**src/rtl/prbs_pkg.sv**
```systemverilog
// prbs_pkg: shared definitions for the PRBS7 receiver and generator.
// Holds the LFSR order and tap positions, the receiver state encoding,
// the default window length and a saturating-increment helper.
package prbs_pkg;

   localparam int PRBS_ORDER = 7;
   localparam int TAP_HI     = 6;
   localparam int TAP_LO     = 5;

   localparam logic [15:0] WINDOW_LEN_DEFAULT = 16'd50000;
   localparam logic [31:0] CNT_MAX            = 32'hFFFF_FFFF;
   localparam int          RESYNC_MISSES      = 16;

   typedef enum logic [1:0] {
      IDLE    = 2'd0,
      SYNC    = 2'd1,
      MEASURE = 2'd2,
      REPORT  = 2'd3
   } prbs_state_e;

   function automatic logic [31:0] sat_inc(input logic [31:0] v);
      return (v == CNT_MAX) ? v : v + 32'd1;
   endfunction

endpackage

```
**src/rtl/prbs_receiver_if.sv**
```systemverilog
// prbs_receiver_if: bundles the receiver's stream input, measurement request
// and result/debug outputs.
//   master : drives bit_in, get_word; observes results
//   slave  : the receiver itself
interface prbs_receiver_if;
   import prbs_pkg::*;

   logic                  bit_in;
   logic                  get_word;
   logic [31:0]           error_bits_out;
   logic [31:0]           total_bits_out;
   logic                  send_data;
   logic [PRBS_ORDER-1:0] wordtest;
   logic [15:0]           countertest;
   logic                  bitin;
   logic                  bitout;

   modport master (
      output bit_in, get_word,
      input  error_bits_out, total_bits_out, send_data,
             wordtest, countertest, bitin, bitout
   );

   modport slave (
      input  bit_in, get_word,
      output error_bits_out, total_bits_out, send_data,
             wordtest, countertest, bitin, bitout
   );
endinterface

```
**src/rtl/prbs7_lfsr.sv**
```systemverilog
// prbs7_lfsr: one combinational step of the x^7+x^6+1 sequence.
// Bit 0 of the state is the newest bit.
//   state_i : current 7-bit state
//   fb_o    : next sequence bit, state[6]^state[5]
//   next_o  : state after shifting fb_o in
module prbs7_lfsr
   import prbs_pkg::*;
(
   input  logic [PRBS_ORDER-1:0] state_i,
   output logic                  fb_o,
   output logic [PRBS_ORDER-1:0] next_o
);

   assign fb_o   = state_i[TAP_HI] ^ state_i[TAP_LO];
   assign next_o = {state_i[PRBS_ORDER-2:0], fb_o};

endmodule

```
**src/rtl/prbs_receiver.sv**
```systemverilog
// prbs_receiver: PRBS7 bit-error-rate receiver.
// On get_word it locks a local PRBS7 copy onto the incoming stream, then
// compares WINDOW_LEN bits against the self-running prediction and reports
// mismatch/compared counts with a one-cycle send_data strobe.
//   clk, rst : system clock, synchronous active-high reset
//   bus      : prbs_receiver_if.slave (bit_in, get_word in; results and
//              debug taps wordtest/countertest/bitin/bitout out)
// Optional build macro PRBS_RESYNC_EN: 16 consecutive mismatches in MEASURE
// send the FSM back to SYNC, keeping the window counts.
//
// state   | meaning
// IDLE    | waiting for get_word
// SYNC    | loading 7 received bits into the local PRBS state
// MEASURE | comparing received bits with the local prediction
// REPORT  | one cycle: results valid, send_data high
module prbs_receiver
   import prbs_pkg::*;
#(
   parameter logic [15:0] WINDOW_LEN = WINDOW_LEN_DEFAULT
)(
   input logic             clk,
   input logic             rst,
   prbs_receiver_if.slave  bus
);

   prbs_state_e           state_q;
   logic [PRBS_ORDER-1:0] wordtest_q;
   logic [PRBS_ORDER-1:0] wordtest_pred_d;
   logic [PRBS_ORDER-1:0] wordtest_sync_d;
   logic [15:0]           countertest_q;
   logic [2:0]            sync_cnt_q;
   logic                  bitin_q;
   logic                  bitout_w;
   logic                  mismatch_w;
   logic [31:0]           err_cnt_q;
   logic [31:0]           tot_cnt_q;
   logic [31:0]           err_out_q;
   logic [31:0]           tot_out_q;
   logic                  send_q;
`ifdef PRBS_RESYNC_EN
   logic [4:0]            miss_run_q;
`endif

   prbs7_lfsr u_lfsr (
      .state_i (wordtest_q),
      .fb_o    (bitout_w),
      .next_o  (wordtest_pred_d)
   );

   assign wordtest_sync_d = {wordtest_q[PRBS_ORDER-2:0], bitin_q};
   assign mismatch_w      = bitin_q ^ bitout_w;

   always_ff @(posedge clk) begin
      if (rst) begin
         state_q       <= IDLE;
         wordtest_q    <= '0;
         countertest_q <= '0;
         sync_cnt_q    <= '0;
         bitin_q       <= 1'b0;
         err_cnt_q     <= '0;
         tot_cnt_q     <= '0;
         err_out_q     <= '0;
         tot_out_q     <= '0;
         send_q        <= 1'b0;
`ifdef PRBS_RESYNC_EN
         miss_run_q    <= '0;
`endif
      end else begin
         bitin_q <= bus.bit_in;
         send_q  <= 1'b0;
         case (state_q)
            IDLE: begin
               if (bus.get_word) begin
                  state_q       <= SYNC;
                  countertest_q <= '0;
                  sync_cnt_q    <= '0;
                  err_cnt_q     <= '0;
                  tot_cnt_q     <= '0;
`ifdef PRBS_RESYNC_EN
                  miss_run_q    <= '0;
`endif
               end
            end
            SYNC: begin
               wordtest_q <= wordtest_sync_d;
               if (sync_cnt_q == 3'd6) begin
                  sync_cnt_q <= '0;
                  // all-zero state is the LFSR lock-up point: keep loading
                  if (wordtest_sync_d != '0) begin
                     state_q <= MEASURE;
                  end
               end else begin
                  sync_cnt_q <= sync_cnt_q + 3'd1;
               end
            end
            MEASURE: begin
               // the window is closed one cycle after the last compare so
               // that send_data lands WINDOW_LEN+8 cycles after get_word
               if (countertest_q == WINDOW_LEN) begin
                  state_q   <= REPORT;
                  err_out_q <= err_cnt_q;
                  tot_out_q <= tot_cnt_q;
                  send_q    <= 1'b1;
               end else begin
                  // predicted bit is fed back so a line error is counted once
                  wordtest_q    <= wordtest_pred_d;
                  countertest_q <= countertest_q + 16'd1;
                  tot_cnt_q     <= sat_inc(tot_cnt_q);
                  if (mismatch_w) begin
                     err_cnt_q <= sat_inc(err_cnt_q);
                  end
`ifdef PRBS_RESYNC_EN
                  if (mismatch_w) begin
                     if (miss_run_q == 5'(RESYNC_MISSES - 1)) begin
                        miss_run_q <= '0;
                        sync_cnt_q <= '0;
                        state_q    <= SYNC;
                     end else begin
                        miss_run_q <= miss_run_q + 5'd1;
                     end
                  end else begin
                     miss_run_q <= '0;
                  end
`endif
               end
            end
            REPORT: begin
               state_q <= IDLE;
            end
            default: begin
               state_q <= IDLE;
            end
         endcase
      end
   end

   assign bus.error_bits_out = err_out_q;
   assign bus.total_bits_out = tot_out_q;
   assign bus.send_data      = send_q;
   assign bus.wordtest       = wordtest_q;
   assign bus.countertest    = countertest_q;
   assign bus.bitin          = bitin_q;
   assign bus.bitout         = bitout_w;

endmodule

```
**src/flat_wrapper.sv**
```systemverilog
// flat-port wrapper written by rule: the top's interface ports become plain ports
module prbs_receiver_flat import prbs_pkg::*;
#(
   parameter logic [15:0] WINDOW_LEN = WINDOW_LEN_DEFAULT
)
  (clk, rst, bus_bit_in, bus_get_word, bus_error_bits_out, bus_total_bits_out, bus_send_data, bus_wordtest, bus_countertest, bus_bitin, bus_bitout);
  prbs_receiver_if bus_i ();
  input logic clk;
  input logic rst;
  input wire logic [$bits(bus_i.bit_in)-1:0] bus_bit_in;
  input wire logic [$bits(bus_i.get_word)-1:0] bus_get_word;
  output wire logic [$bits(bus_i.error_bits_out)-1:0] bus_error_bits_out;
  output wire logic [$bits(bus_i.total_bits_out)-1:0] bus_total_bits_out;
  output wire logic [$bits(bus_i.send_data)-1:0] bus_send_data;
  output wire logic [$bits(bus_i.wordtest)-1:0] bus_wordtest;
  output wire logic [$bits(bus_i.countertest)-1:0] bus_countertest;
  output wire logic [$bits(bus_i.bitin)-1:0] bus_bitin;
  output wire logic [$bits(bus_i.bitout)-1:0] bus_bitout;
  assign bus_i.bit_in = bus_bit_in;
  assign bus_i.get_word = bus_get_word;
  assign bus_error_bits_out = bus_i.error_bits_out;
  assign bus_total_bits_out = bus_i.total_bits_out;
  assign bus_send_data = bus_i.send_data;
  assign bus_wordtest = bus_i.wordtest;
  assign bus_countertest = bus_i.countertest;
  assign bus_bitin = bus_i.bitin;
  assign bus_bitout = bus_i.bitout;
  prbs_receiver #(.WINDOW_LEN(WINDOW_LEN)) u_core (.clk(clk), .rst(rst), .bus(bus_i));
endmodule
```
**config.mk**
```make
export PLATFORM = asap7
export DESIGN_NAME = prbs_receiver_flat
export DESIGN_NICKNAME = d
export VERILOG_FILES = /design/src/rtl/prbs_pkg.sv /design/src/rtl/prbs_receiver_if.sv /design/src/rtl/prbs7_lfsr.sv /design/src/rtl/prbs_receiver.sv /design/src/flat_wrapper.sv
export SDC_FILE = /design/constraint.sdc
export NUM_CORES = 1
export LEC_CHECK = 0
export BUFFER_PORTS_ARGS = -buffer_cell BUFx3_ASAP7_75t_R
export CAP_MARGIN = 20
export CORE_MARGIN = 1.2
export CORE_UTILIZATION = 55
export CORNER = WC
export DETAILED_ROUTE_END_ITERATION = 8
export PLACE_DENSITY = 0.78
export SLEW_MARGIN = 20
export SYNTH_ARGS = -nofsm -noshare
export SYNTH_HDL_FRONTEND = slang
export SYNTH_HIERARCHICAL = 1
export SYNTH_MINIMUM_KEEP_SIZE = 0
export SYNTH_SLANG_ARGS = --single-unit
```
**constraint.sdc**
```tcl
# times in ps, capacitances in fF
create_clock -name clk -period 710 [get_ports clk]
set_clock_uncertainty 15 [all_clocks]
set_input_delay 71 -clock clk [delete_from_list [all_inputs] [get_ports clk]]
set_output_delay 71 -clock clk [all_outputs]
set_load 0.5 [all_outputs]
```
==> Word level (Yosys, flattened, before mapping) <==
Index checks and enable logic that the tools add are counted.
{ "totals": {"ff_bits": 158, "latchBits": 0, "mem_bits_rw": 0, "rom_bits": 0, "inputBits": 4, "output_inout_bits": 90, "n_memories": 0} }
{ "op_classes": {"add_sub_neg": 4, "n_mul": 0, "div": 0, "magnitude_cmp": 0, "eq_ne": 15, "n_shift": 0, "n_mux": 22, "bitwise": 3, "reduce_logical": 13} }
{ "op_table": {"columns": ["cell", "n"], "rows": [
  ["$mux 32", 6],
  ["$pmux 32 s2", 2],
  ["$add 32x1->32 const B", 2],
  ["$eq 32x32->1 const B", 2],
  ["$mux 16", 2],
  ["$pmux 16 s2", 1],
  ["$add 16x1->16 const B", 1],
  ["$eq 16x16->1 const B", 1],
  ["$pmux 7 s2", 1],
  ["$mux 2", 4],
  ["$ne 2x1->1 const B", 4],
  ["$ne 2x2->1 const B", 4],
  ["$pmux 2 s4", 1],
  ["$reduce_and 4->1", 2],
  ["$mux 7", 1],
  ["$reduce_bool 7->1", 1],
  ["$mux 3", 2],
  ["$pmux 3 s2", 1],
  ["$reduce_and 2->1", 3],
  ["$reduce_bool 2->1", 3],
  ["$reduce_and 5->1", 1],
  ["$eq 2x2->1 const B", 2],
  ["$add 3x1->3 const B", 1],
  ["$eq 3x3->1 const B", 1],
  ["other kinds (7)", 8]
]} }

==> Depth between registers and ports, before layout <==
Gate-level depths: netlist of run 1.
{ "logic_depth": {"depth_word": 5, "ltp_mapped": 10} }

==> Cells and area by module <==
Netlist of run 1, hierarchy kept.
{ "by_module_without_submodules": {"columns": ["mod", "n_inst", "cells_each", "area_each_um2"], "rows": [
  ["prbs_receiver", 1, 968, 118.885],
  ["prbs7_lfsr", 1, 8, 0.685]
]} }

==> Worst setup path before layout of run 1 <==
Ideal clock, no wire load.
{ "synth_timing": {"kind": "register to register", "start": "register u_core.tot_cnt_q[0]", "end": "register u_core.tot_cnt_q[31]", "t_arrival_ps": 523.6, "required_ps": 667.7, "path_slack_ps": 144.0, "path_stages_with_launch": 11, "path_cell_list": "DFFHQNx1 > OR4x1 > BUFx6f > OR3x1 > BUFx6f > OR3x1 > BUFx6f > NOR3x2 > AND5x1 > AO32x1 > BUFx3"} }
{ "synth_between": {"elab_chain_len": 4} }
{ "synth_lines": {"columns": ["element", "line", "rtl"], "rows": [
  ["start, declared", "prbs_receiver.sv:36", "logic [31:0] tot_cnt_q;"],
  ["start signal, assigned", "prbs_receiver.sv:108", "tot_cnt_q <= sat_inc(tot_cnt_q);"],
  ["$add 32x1->32", "prbs_pkg.sv:22", "return (v == CNT_MAX) ? v : v + 32'd1;"],
  ["$mux 32", "prbs_pkg.sv:22", null],
  ["$mux 32", "prbs_receiver.sv:99", "if (countertest_q == WINDOW_LEN) begin"],
  ["$pmux 32 s2", "prbs_receiver.sv:71", "case (state_q)"]
]} }
Several ways; a longest one is shown, not always the timed one. The select of a mux whose other input is x is not followed.
A chain may end at the register's enable or synchronous reset.

==> Final worst setup path of run 1 <==
{ "layout_timing": {"start": "register u_core.countertest_q[0] (netlist: u_core/bus.countertest[0])", "end": "register u_core.tot_cnt_q[10]"} }
{ "layout_between": {"elab_chain_len": 3} }
{ "layout_lines": {"columns": ["element", "line", "rtl"], "rows": [
  ["start, declared", "prbs_receiver.sv:30", "logic [15:0] countertest_q;"],
  ["start signal, assigned", "prbs_receiver.sv:107", "countertest_q <= countertest_q + 16'd1;"],
  ["$eq 16x16->1", "prbs_receiver.sv:99", null],
  ["$ne 2x2->1 (no source line)", null, null],
  ["$reduce_and 4->1 (no source line)", null, null]
]} }
No other way between the ends.

==> results of run 1 <==
-- critical path: cells and delay by family (launching register included) --
kind	cells	cell delay, ps
AND/OR/NAND/NOR	4	314
flip-flops	1	112
AO/OA/AOI/OAI	2	156
-- placed cells by master (no fill, tap or decap), drive strengths merged --
| master | count |
|---|---|
| NOR2 | 16 |
| AND2 | 21 |
| DFFHQN | 158 |
| OR4 | 41 |
| AND4 | 14 |
| BUF | 143 |
| AO32 | 10 |
| NAND2 | 92 |
| AO211 | 2 |
| XNOR2 | 8 |
| AND5 | 7 |
| AND3 | 28 |
| OR2 | 15 |
| AO221 | 2 |
| AOI22 | 6 |
| XOR2 | 2 |
| INV | 140 |
| AO22 | 1 |
| OAI21 | 38 |
| AOI211 | 12 |
| AOI221 | 2 |
| AOI21 | 22 |
| NOR3 | 5 |
| OA211 | 81 |
| OR3 | 50 |
| OA21 | 22 |
| AO21 | 22 |
| OR5 | 19 |
-- cells by family after synthesis --
logic type             synth area share
AND/OR/NAND/NOR                   0.243
buffers and inverters             0.141
AO/OA/AOI/OAI                     0.218
flip-flops                        0.385
XOR/XNOR                         0.0135
-- state kept, by name, summed over array words and instances (netlist names) --
name	flops
u_core/bus.total_bits_out	32
u_core/tot_cnt_q	32
u_core/bus.wordtest	7
u_core/bus.countertest	16
u_core/state_q	2
u_core/bus.error_bits_out	32
u_core/sync_cnt_q	3
u_core/bus.send_data	1
u_core/err_cnt_q	32
u_core/bus.bitin	1
-- stage by stage --
stage | setup WS (ps) | std cells | hold slack (ps) | power [mW] | instance area (um2)
2_1_floorplan | 144 | 976 | 65.6 | 0.237 | 120
3_3_place_gp | 94.3 | 1049 | 69.9 | 0.239 | 121
3_5_place_dp | 86.8 | 1049 | 74.6 | 0.239 | 121
4_1_cts | 80.3 | 1085 | 13.7 | 0.459 | 128
5_1_grt | 56.3 | 1087 | 13.4 | 0.468 | 128
6_report | 78.1 | 1087 | 17.9 | 0.458 | 128
-- metal layers --
metal	track usage	vias to the layer above	wire, um
M4	0.0204	74	177
M1	-	3258	-
M7	0	-	0
M2	0.221	4417	938
M6	0	0	0
M3	0.175	492	1050
M5	0.0220	0	47
-- final cells by class --
cell class | count | area (um2) | share of cell area
multi-input combinational | 538 | 56.7 | 0.441
sequential | 158 | 46.1 | 0.359
timing repair buffer | 116 | 10.1 | 0.0788
clock buffer | 27 | 5.95 | 0.0463
inverter | 135 | 5.93 | 0.0462
tap | 108 | 3.15 | 0.0245
clock inverter | 5 | 0.554 | 0.00431
-- power by group --
group | switching, mW | total [mW] | internal (mW)
sequential | 0.00180 | 0.211 | 0.209
combinational | 0.0124 | 0.0218 | 0.00816
clock | 0.0831 | 0.225 | 0.142
total | 0.0973 | 0.458 | 0.359
-- what timing repair did --
item                      CTS  global route
hold buffers                4             0
setup buffers               0             0
hold endpoints to repair    3             0
-- worst max-delay path by stage --
stage                                    from                   end  slack, ps
finish              u_core/bus.countertest[0]  u_core/tot_cnt_q[10]         78
global route        u_core/bus.countertest[0]  u_core/tot_cnt_q[10]         56
CTS                 u_core/bus.countertest[0]  u_core/tot_cnt_q[10]         80
detailed placement  u_core/bus.countertest[0]  u_core/tot_cnt_q[10]         87
global placement    u_core/bus.countertest[0]  u_core/tot_cnt_q[10]         94
floorplan                 u_core/tot_cnt_q[0]  u_core/tot_cnt_q[31]        144
==> metrics.yaml, run 1 <==
finalHoldViolCount: 0
yosysTopAreaCell: "DFFHQNx1"
grt_start_max_net_pins: 56
grt_pass1_wl_um: 3590
vias: 8241
cp.required_ps: 788
synthTopCellsByArea: "DFFHQNx1 39%, BUFx2 8.2%, OA211x2 7.9%"
setup_tns_ps: 0
synth_common_cells: "158 x DFFHQNx1, 135 x BUFx2, 135 x INVx1"
r2r-end: "u_core/tot_cnt_q[10]"
row_count: 54
hpwl_um: 1550
ys.flop_type: "DFFHQNx1"
fillers: 1115
min_path_cells: 4
syn_nets: 980
cp_slowest_cell: "AO211x2"
die_x_um: 17.1
syn-cell-area_um2: 120
critical_path_class: "reg2reg"
leakagePower_nw: 1780
routed_via_density: 7.58
synth-seq-cells: 158
cts_root_buf: "BUFx4"
die_y_um: 17.1
clkLatencyLatePin_ps: 124
endpoint_kind: "flop"
status: "completed"
finalCriticalPeriod_ps: 632
first_global_vias: 7334
wire_per_inst_um: 2.03
placement.io_buffers: 93
yosysMostFrequentCell: "DFFHQNx1"
syn_inst: 976
clockBufferDepth: 2
path_cells: "AND4x1, AND5x1, AND4x1, AO211x2, NAND2x1, AOI22x1"
numCtsBuffers: 17
async_flop_share: 0
firstDrtPassIters: 4
worstRegToRegCells: 6
crit_top_cell: "AND4x1"
wl_um: 2210
drc: 0
clock_sinks: 158
final_nets: 970
h-tree-depth: 4
hp-start: "rst"
maxCapViolations: 0
avgSynthCellArea_um2: 0.123
slew_viol_final: 0
power.density_mw_per_mm2: 3570
cts_tree: "built"
regToRegSetupSlack_ps: 78
diodes: 0
dieArea_um2: 294
slew_headroom: 0.257
clk_pin_slew_ps: 24
hold_end: "u_core/sync_cnt_q[0]"
crit_path_start_kind: "flop"
worstMarginPinSlew_ps: 238
synth_top_area_frac: 0.385
final-setup-viol-count: 0
start_util: 0.558
fmax_mhz: 1580
r2r-start: "u_core/bus.countertest[0]"
irDropWorstVdd_mv: 1.50
slowest_delay_ps: 113
drive_gt1_frac: 0.306
synthToLayoutAreaGrowth_pct: 7.43
finalCritPeriodShare: 0.890
seq_area_frac_synth: 0.385
rsz0062_at_grt: "no"
final_util: 0.600
synth_cell_types: 33
io_pins: 94
grt_use_total: 0.0899
min_path_type: "in2reg"
gp_congestion: 0.558
cp.arrival_ps: 710
crit_fanout: 22
overflow: 0
cts.repair.resized: 0
core_area_um2: 214
first_iter_violations: 236
postRouteAntennaNets: 0
ys_warn_count: 34
(Power assumes the default switching activity.)
==> inputs of run 2 (changes only) <==
--- a/config.mk
+++ b/config.mk
@@ -11,7 +11,7 @@
 export CORE_UTILIZATION = 55
 export CORNER = WC
 export DETAILED_ROUTE_END_ITERATION = 8
-export PLACE_DENSITY = 0.78
+export PLACE_DENSITY = 0.77
 export SLEW_MARGIN = 20
 export SYNTH_ARGS = -nofsm -noshare
 export SYNTH_HDL_FRONTEND = slang
==> run 2 against run 1 <==
  * Sequential share of layout area up 0.13 points
  * Combinational power about the same
  * Via count up 1.8%
  * Highest routed layer unchanged
  * Largest cell class unchanged
  * Final cell count down 0.46%
  * Non-clock buffer count down 5
  * Worst setup slack worse by 1.4 ps
  * Largest power group unchanged
  * Sequential power about the same
  * Count of clock-buffer cells in the layout down 2
  * Wire length up 2.0%
==> metrics.yaml, run 2 (synthesis gave the netlist of run 1 again) <==
irDropWorstVdd_mv: 1.62  # +7.9%
mostFrequentLayoutCell: "DFFHQNx1"
worstRegToRegCells: 7  # +1
numCtsBuffers: 17  # unchanged
finalHoldViolCount: 0  # unchanged
cp.arrival_ps: 711  # about the same
clkLatencyLatePin_ps: 125  # about the same
finalCritPeriodShare: 0.892  # +0.00195
clockBufferDepth: 2  # unchanged
vias: 8389  # +1.8%
m2_length_um: 885  # -5.7%
min_path_cells: 2  # -2
hold_end: "u_core/err_cnt_q[25]"
fmax_mhz: 1580  # -0.22%
slew_viol_final: 0  # unchanged
clock_sinks: 158  # unchanged
postCtsSetupBuffers: 0  # unchanged
grt_use_total: 0.0915  # +0.00156
hp-start: "rst"
grt_pass1_wl_um: 3650  # +1.9%
overflow: 0  # unchanged
cp.required_ps: 788  # about the same
setup_tns_ps: 0  # unchanged
worstMarginPinSlew_ps: 232  # -5.44 ps
die_y_um: 17.1  # unchanged
design_area_um2: 128  # -0.36%
wl_um: 2260  # +2.0%
drc: 0  # unchanged
status: "completed"
wl_m3_um: 1100  # +4.8%
finalCriticalPeriod_ps: 633  # +1.39 ps
drive_gt1_frac: 0.303  # -0.00356
start_util: 0.558  # unchanged
grt_start_max_net_pins: 70  # +25%
h-tree-depth: 4  # unchanged
wire_per_inst_um: 2.08  # +2.5%
cts_hold_buf: 2  # -2
critical_path_class: "reg2reg"
diodes: 0  # unchanged
postRouteAntennaNets: 0  # unchanged
row_count: 54  # unchanged
power.density_mw_per_mm2: 3560  # -0.35%
crit_fanout: 23  # +4.5%
cts_tree: "built"
r2r-end: "u_core/tot_cnt_q[12]"
final-setup-viol-count: 0  # unchanged
regToRegSetupSlack_ps: 77  # about the same
routed-wl-m4_um: 227  # +28%
io_pins: 94  # unchanged
endpoint_kind: "flop"
crit_path_start_kind: "flop"
first_iter_violations: 259  # +9.7%
die_x_um: 17.1  # unchanged
min_path_type: "in2reg"
cts_root_buf: "BUFx4"
maxCapViolations: 0  # unchanged
rsz0062_at_grt: "no"
leakagePower_nw: 1780  # -0.23%
hpwl_um: 1540  # -0.70%
routed_via_density: 7.75  # +2.3%
first_global_vias: 7484  # +2.0%
slew_headroom: 0.274  # +0.0170
hold_slack_ps: 5.05  # -12.9 ps
core_area_um2: 214  # unchanged
placed_cell_area_um2: 121  # about the same
total_power_mw: 0.455  # -0.71%
final_util: 0.598  # -0.00218
synthToLayoutAreaGrowth_pct: 7.04
placement.io_buffers: 93  # unchanged
gp_congestion: 0.544  # -2.5%
r2r-start: "u_core/tot_cnt_q[0]"
cts.repair.resized: 0  # unchanged
dieArea_um2: 294  # unchanged
final_nets: 965  # -0.52%
layout_common_cells: "158 x DFFHQNx1, 134 x INVx1, 95 x BUFx3"
clk_pin_slew_ps: 24  # about the same
firstDrtPassIters: 4  # unchanged
-- run 2: cell count changes in the layout (fill, tap and decap cells not counted) --
cell / delta
BUFx10: -2
BUFx2: -7
BUFx3: -1
BUFx4f: -1
BUFx6f: +4
INVx3: +4
INVx5: -1
INVx6: -1
-- run 2: worst max-delay path, cell delays in order (launching register included) --
cell and delay, ps:
DFFHQNx1 111, OR4x1 89, BUFx2 54, NOR3x1 28, AND2x2 47, AO211x2 100, NAND2x1 108, AOI22x1 43
-- run 2: worst max-delay path by stage --
stage | start | end | cells after the start | slack (ps)
finish | u_core/tot_cnt_q[0] | u_core/tot_cnt_q[12] | 7 | 77
global route | u_core/tot_cnt_q[0] | u_core/tot_cnt_q[12] | 7 | 58
global placement | u_core/bus.countertest[0] | u_core/bus.countertest[12] | 7 | 94
floorplan | u_core/tot_cnt_q[0] | u_core/tot_cnt_q[31] | 10 | 144
detailed placement | u_core/bus.countertest[0] | u_core/bus.countertest[12] | 7 | 89
CTS | u_core/tot_cnt_q[0] | u_core/tot_cnt_q[12] | 7 | 81
-- run 2: stage by stage --
step,std cells,worst slack [ps]
after CTS,1080,80.8
after global routing,1082,57.8
after floorplan,976,144
final,1082,76.7
after detailed placement,1046,89.3
after global placement,1046,93.6
-- run 2: metal layers --
layer / share of wire / track usage / vias up
M1: - / - / 3247
M5: 0.020 / 0.0205 / 0
M4: 0.10 / 0.0263 / 72
M7: 0 / 0 / -
M6: 0 / 0 / 0
M2: 0.39 / 0.220 / 4527
M3: 0.49 / 0.179 / 543
-- run 2: final cells by class --
class	instances	area (um2)
inverter	135	5.93
tap	108	3.15
clock buffer	25	5.76
multi-input combinational	538	56.7
fill	1104	86.2
timing repair buffer	111	9.77
sequential	158	46.1
clock inverter	7	0.627
-- run 2: report_power, final --
group	switching [mW]	internal (mW)	total (mW)
clock	0.0829	0.139	0.222
sequential	0.00180	0.209	0.211
combinational	0.0125	0.00782	0.0216
total	0.0972	0.356	0.455
==> inputs of run 3 (changes only) <==
--- a/config.mk
+++ b/config.mk
@@ -8,10 +8,11 @@
 export BUFFER_PORTS_ARGS = -buffer_cell BUFx3_ASAP7_75t_R
 export CAP_MARGIN = 20
 export CORE_MARGIN = 1.2
-export CORE_UTILIZATION = 55
+export CORE_UTILIZATION = 44
 export CORNER = WC
 export DETAILED_ROUTE_END_ITERATION = 8
-export PLACE_DENSITY = 0.77
+export RECOVER_POWER = 100
+export REMOVE_ABC_BUFFERS = 1
 export SLEW_MARGIN = 20
 export SYNTH_ARGS = -nofsm -noshare
 export SYNTH_HDL_FRONTEND = slang
==> run 3 against run 2 <==
  * The run now ends with max-slew violations unresolved
  * First-iteration DRC count up 14%
  * Sequential power about the same
  * Critical path depth stayed put
  * Critical path type unchanged
  * Largest power group unchanged
  * Highest routed layer unchanged
==> metrics.yaml, run 3 (synthesis gave the netlist of run 1 again) <==
mostFrequentLayoutCell: "DFFHQNx1"
critical_path_class: "reg2reg"
use_m2: 0.192  # -0.0281
postRouteAntennaNets: 0  # unchanged
p_int_mw: 0.359  # +0.96%
start_util: 0.450  # -0.109
hold_slack_ps: 10.5  # +5.47 ps
min_path_type: "in2reg"
gp_congestion: 0.539  # -1.0%
grt_busiest_layer: "M2"
clock_sinks: 158  # unchanged
drc: 0  # unchanged
dieArea_um2: 357  # +21%
finalCriticalPeriod_ps: 638  # +4.87 ps
p_sw_mw: 0.0930  # -4.3%
switching_share: 0.205  # -0.00880
failed_checks: "max-slew violations"
first_global_vias: 7417  # -0.90%
cts_tree: "built"
setup.worst_path.start: "u_core/err_cnt_q[0]"
grt_start_max_net_pins: 54  # -23%
clkLatencyLatePin_ps: 125  # about the same
crit_fanout: 16  # -30%
total_power_mw: 0.454  # -0.19%
m3_usage: 0.150  # -0.0286
power.density_mw_per_mm2: 3570  # +0.47%
m4_usage: 0.0179  # -0.00838
placement.io_buffers: 93  # unchanged
h-tree-depth: 4  # unchanged
diodes: 0  # unchanged
cp.required_ps: 794  # +6 ps
fillers: 1438  # +30%
grt_pass1_wl_um: 3720  # +1.9%
wire_per_inst_um: 2.10  # +0.91%
final_nets: 968  # +0.31%
status: "finished with violations"
drive_gt1_frac: 0.304  # +0.00112
clkPwrFrac: 0.489  # about the same
multiInputGateArea_um2: 56.7  # unchanged
placed_cell_area_um2: 122  # +0.39%
clockBufferDepth: 2  # unchanged
io_pins: 94  # unchanged
seqPwrFrac: 0.466  # about the same
r2r-start: "u_core/err_cnt_q[0]"
cts.repair.resized: 0  # unchanged
final_util: 0.478  # -0.120
firstDrtPassIters: 4  # unchanged
hp-start: "bus_bit_in"
row_count: 60  # +11%
routed_via_density: 7.40  # -4.6%
slew_viol_final: 48  # +48
maxCapViolations: 0  # unchanged
endpoint_kind: "flop"
combPwrFrac: 0.046  # about the same
vias: 8114  # -3.3%
leakagePower_nw: 1670  # -5.9%
fmax_mhz: 1570  # -0.76%
core_area_um2: 266  # +24%
slew_headroom: -0.390  # -0.664
finalHoldViolCount: 0  # unchanged
design_area_um2: 127  # -0.66%
worstMarginPinSlew_ps: 445  # +213 ps
rsz0062_at_grt: "no"
first_iter_violations: 295  # +14%
numCtsBuffers: 17  # unchanged
cp.arrival_ps: 722  # +11 ps
cts_root_buf: "BUFx4"
setup_tns_ps: 0  # unchanged
clk_pin_slew_ps: 25  # about the same
irDropWorstVdd_mv: 1.67  # +3.0%
hpwl_um: 1600  # +3.8%
overflow: 0  # unchanged
crit_path_start_kind: "flop"
grt_use_total: 0.0780  # -0.0135
finalCritPeriodShare: 0.899  # +0.00686
wl_um: 2310  # +2.3%
final-setup-viol-count: 0  # unchanged
synthToLayoutAreaGrowth_pct: 6.33
die_y_um: 18.9  # +10%
layout_common_cells: "158 x DFFHQNx1, 135 x INVx1, 112 x BUFx2"
die_x_um: 18.9  # +10%
regArea_um2: 46.1  # unchanged
==> run 3: changes by cell type in the layout (fill, tap and decap cells not counted), sizes merged <==
cell     previous run  this run
CKINVDC             0         1
BUF               136       144
INV               142       136
==> run 3: worst paths after layout <==
check	slack, ps	cells past startpoint	to
min reg2reg	71	1	u_core/bus.wordtest[6]
max reg2reg	72	7	u_core/err_cnt_q[18]
min	11	4	u_core/bus.bitin
max	72	7	u_core/err_cnt_q[18]
==> run 3: layout make-up <==
cell class,count,share of cell area
inverter,135,0.0464
multi-input combinational,538,0.446
timing repair buffer,114,0.0661
tap,120,0.0275
clock inverter,2,0.00310
clock buffer,30,0.0487
sequential,158,0.362
==> run 3: critical path, stage by stage (launching register included) <==
cell and delay (ps):
DFFHQNx1 110, OR3x1 80, OR4x1 98, NOR3x1 53
AO211x2 103, BUFx2 71, OR3x1 40, AND3x1 38
==> run 3: through the flow <==
step / cells / setup WS, ps
global placement: 1062 / 100
CTS: 1097 / 90.6
detailed placement: 1062 / 95.7
global route: 1097 / 51.9
floorplan: 831 / -228
finish: 1097 / 71.9
==> run 3: power by group through the flow <==
stage | registers (mW) | logic [mW] | clock network, mW
floorplan | 0.218 | 0.0148 | 0
global placement | 0.219 | 0.0212 | 0
detailed placement | 0.219 | 0.0212 | 0
CTS | 0.211 | 0.0215 | 0.224
global route | 0.211 | 0.0221 | 0.231
finish | 0.211 | 0.0208 | 0.222
==> run 3: what timing repair did <==
item	4_1_cts	5_1_grt
setup buffers	0	0
hold buffers	3	0
endpoints found under the hold margin	12	0
==> run 3: layer usage <==
| metal | vias to the layer above | routed length, um |
|---|---|---|
| M7 | - | 0 |
| M6 | 0 | 0 |
| M5 | 0 | 53 |
| M4 | 68 | 142 |
| M3 | 361 | 1080 |
| M2 | 4431 | 1030 |
| M1 | 3254 | - |
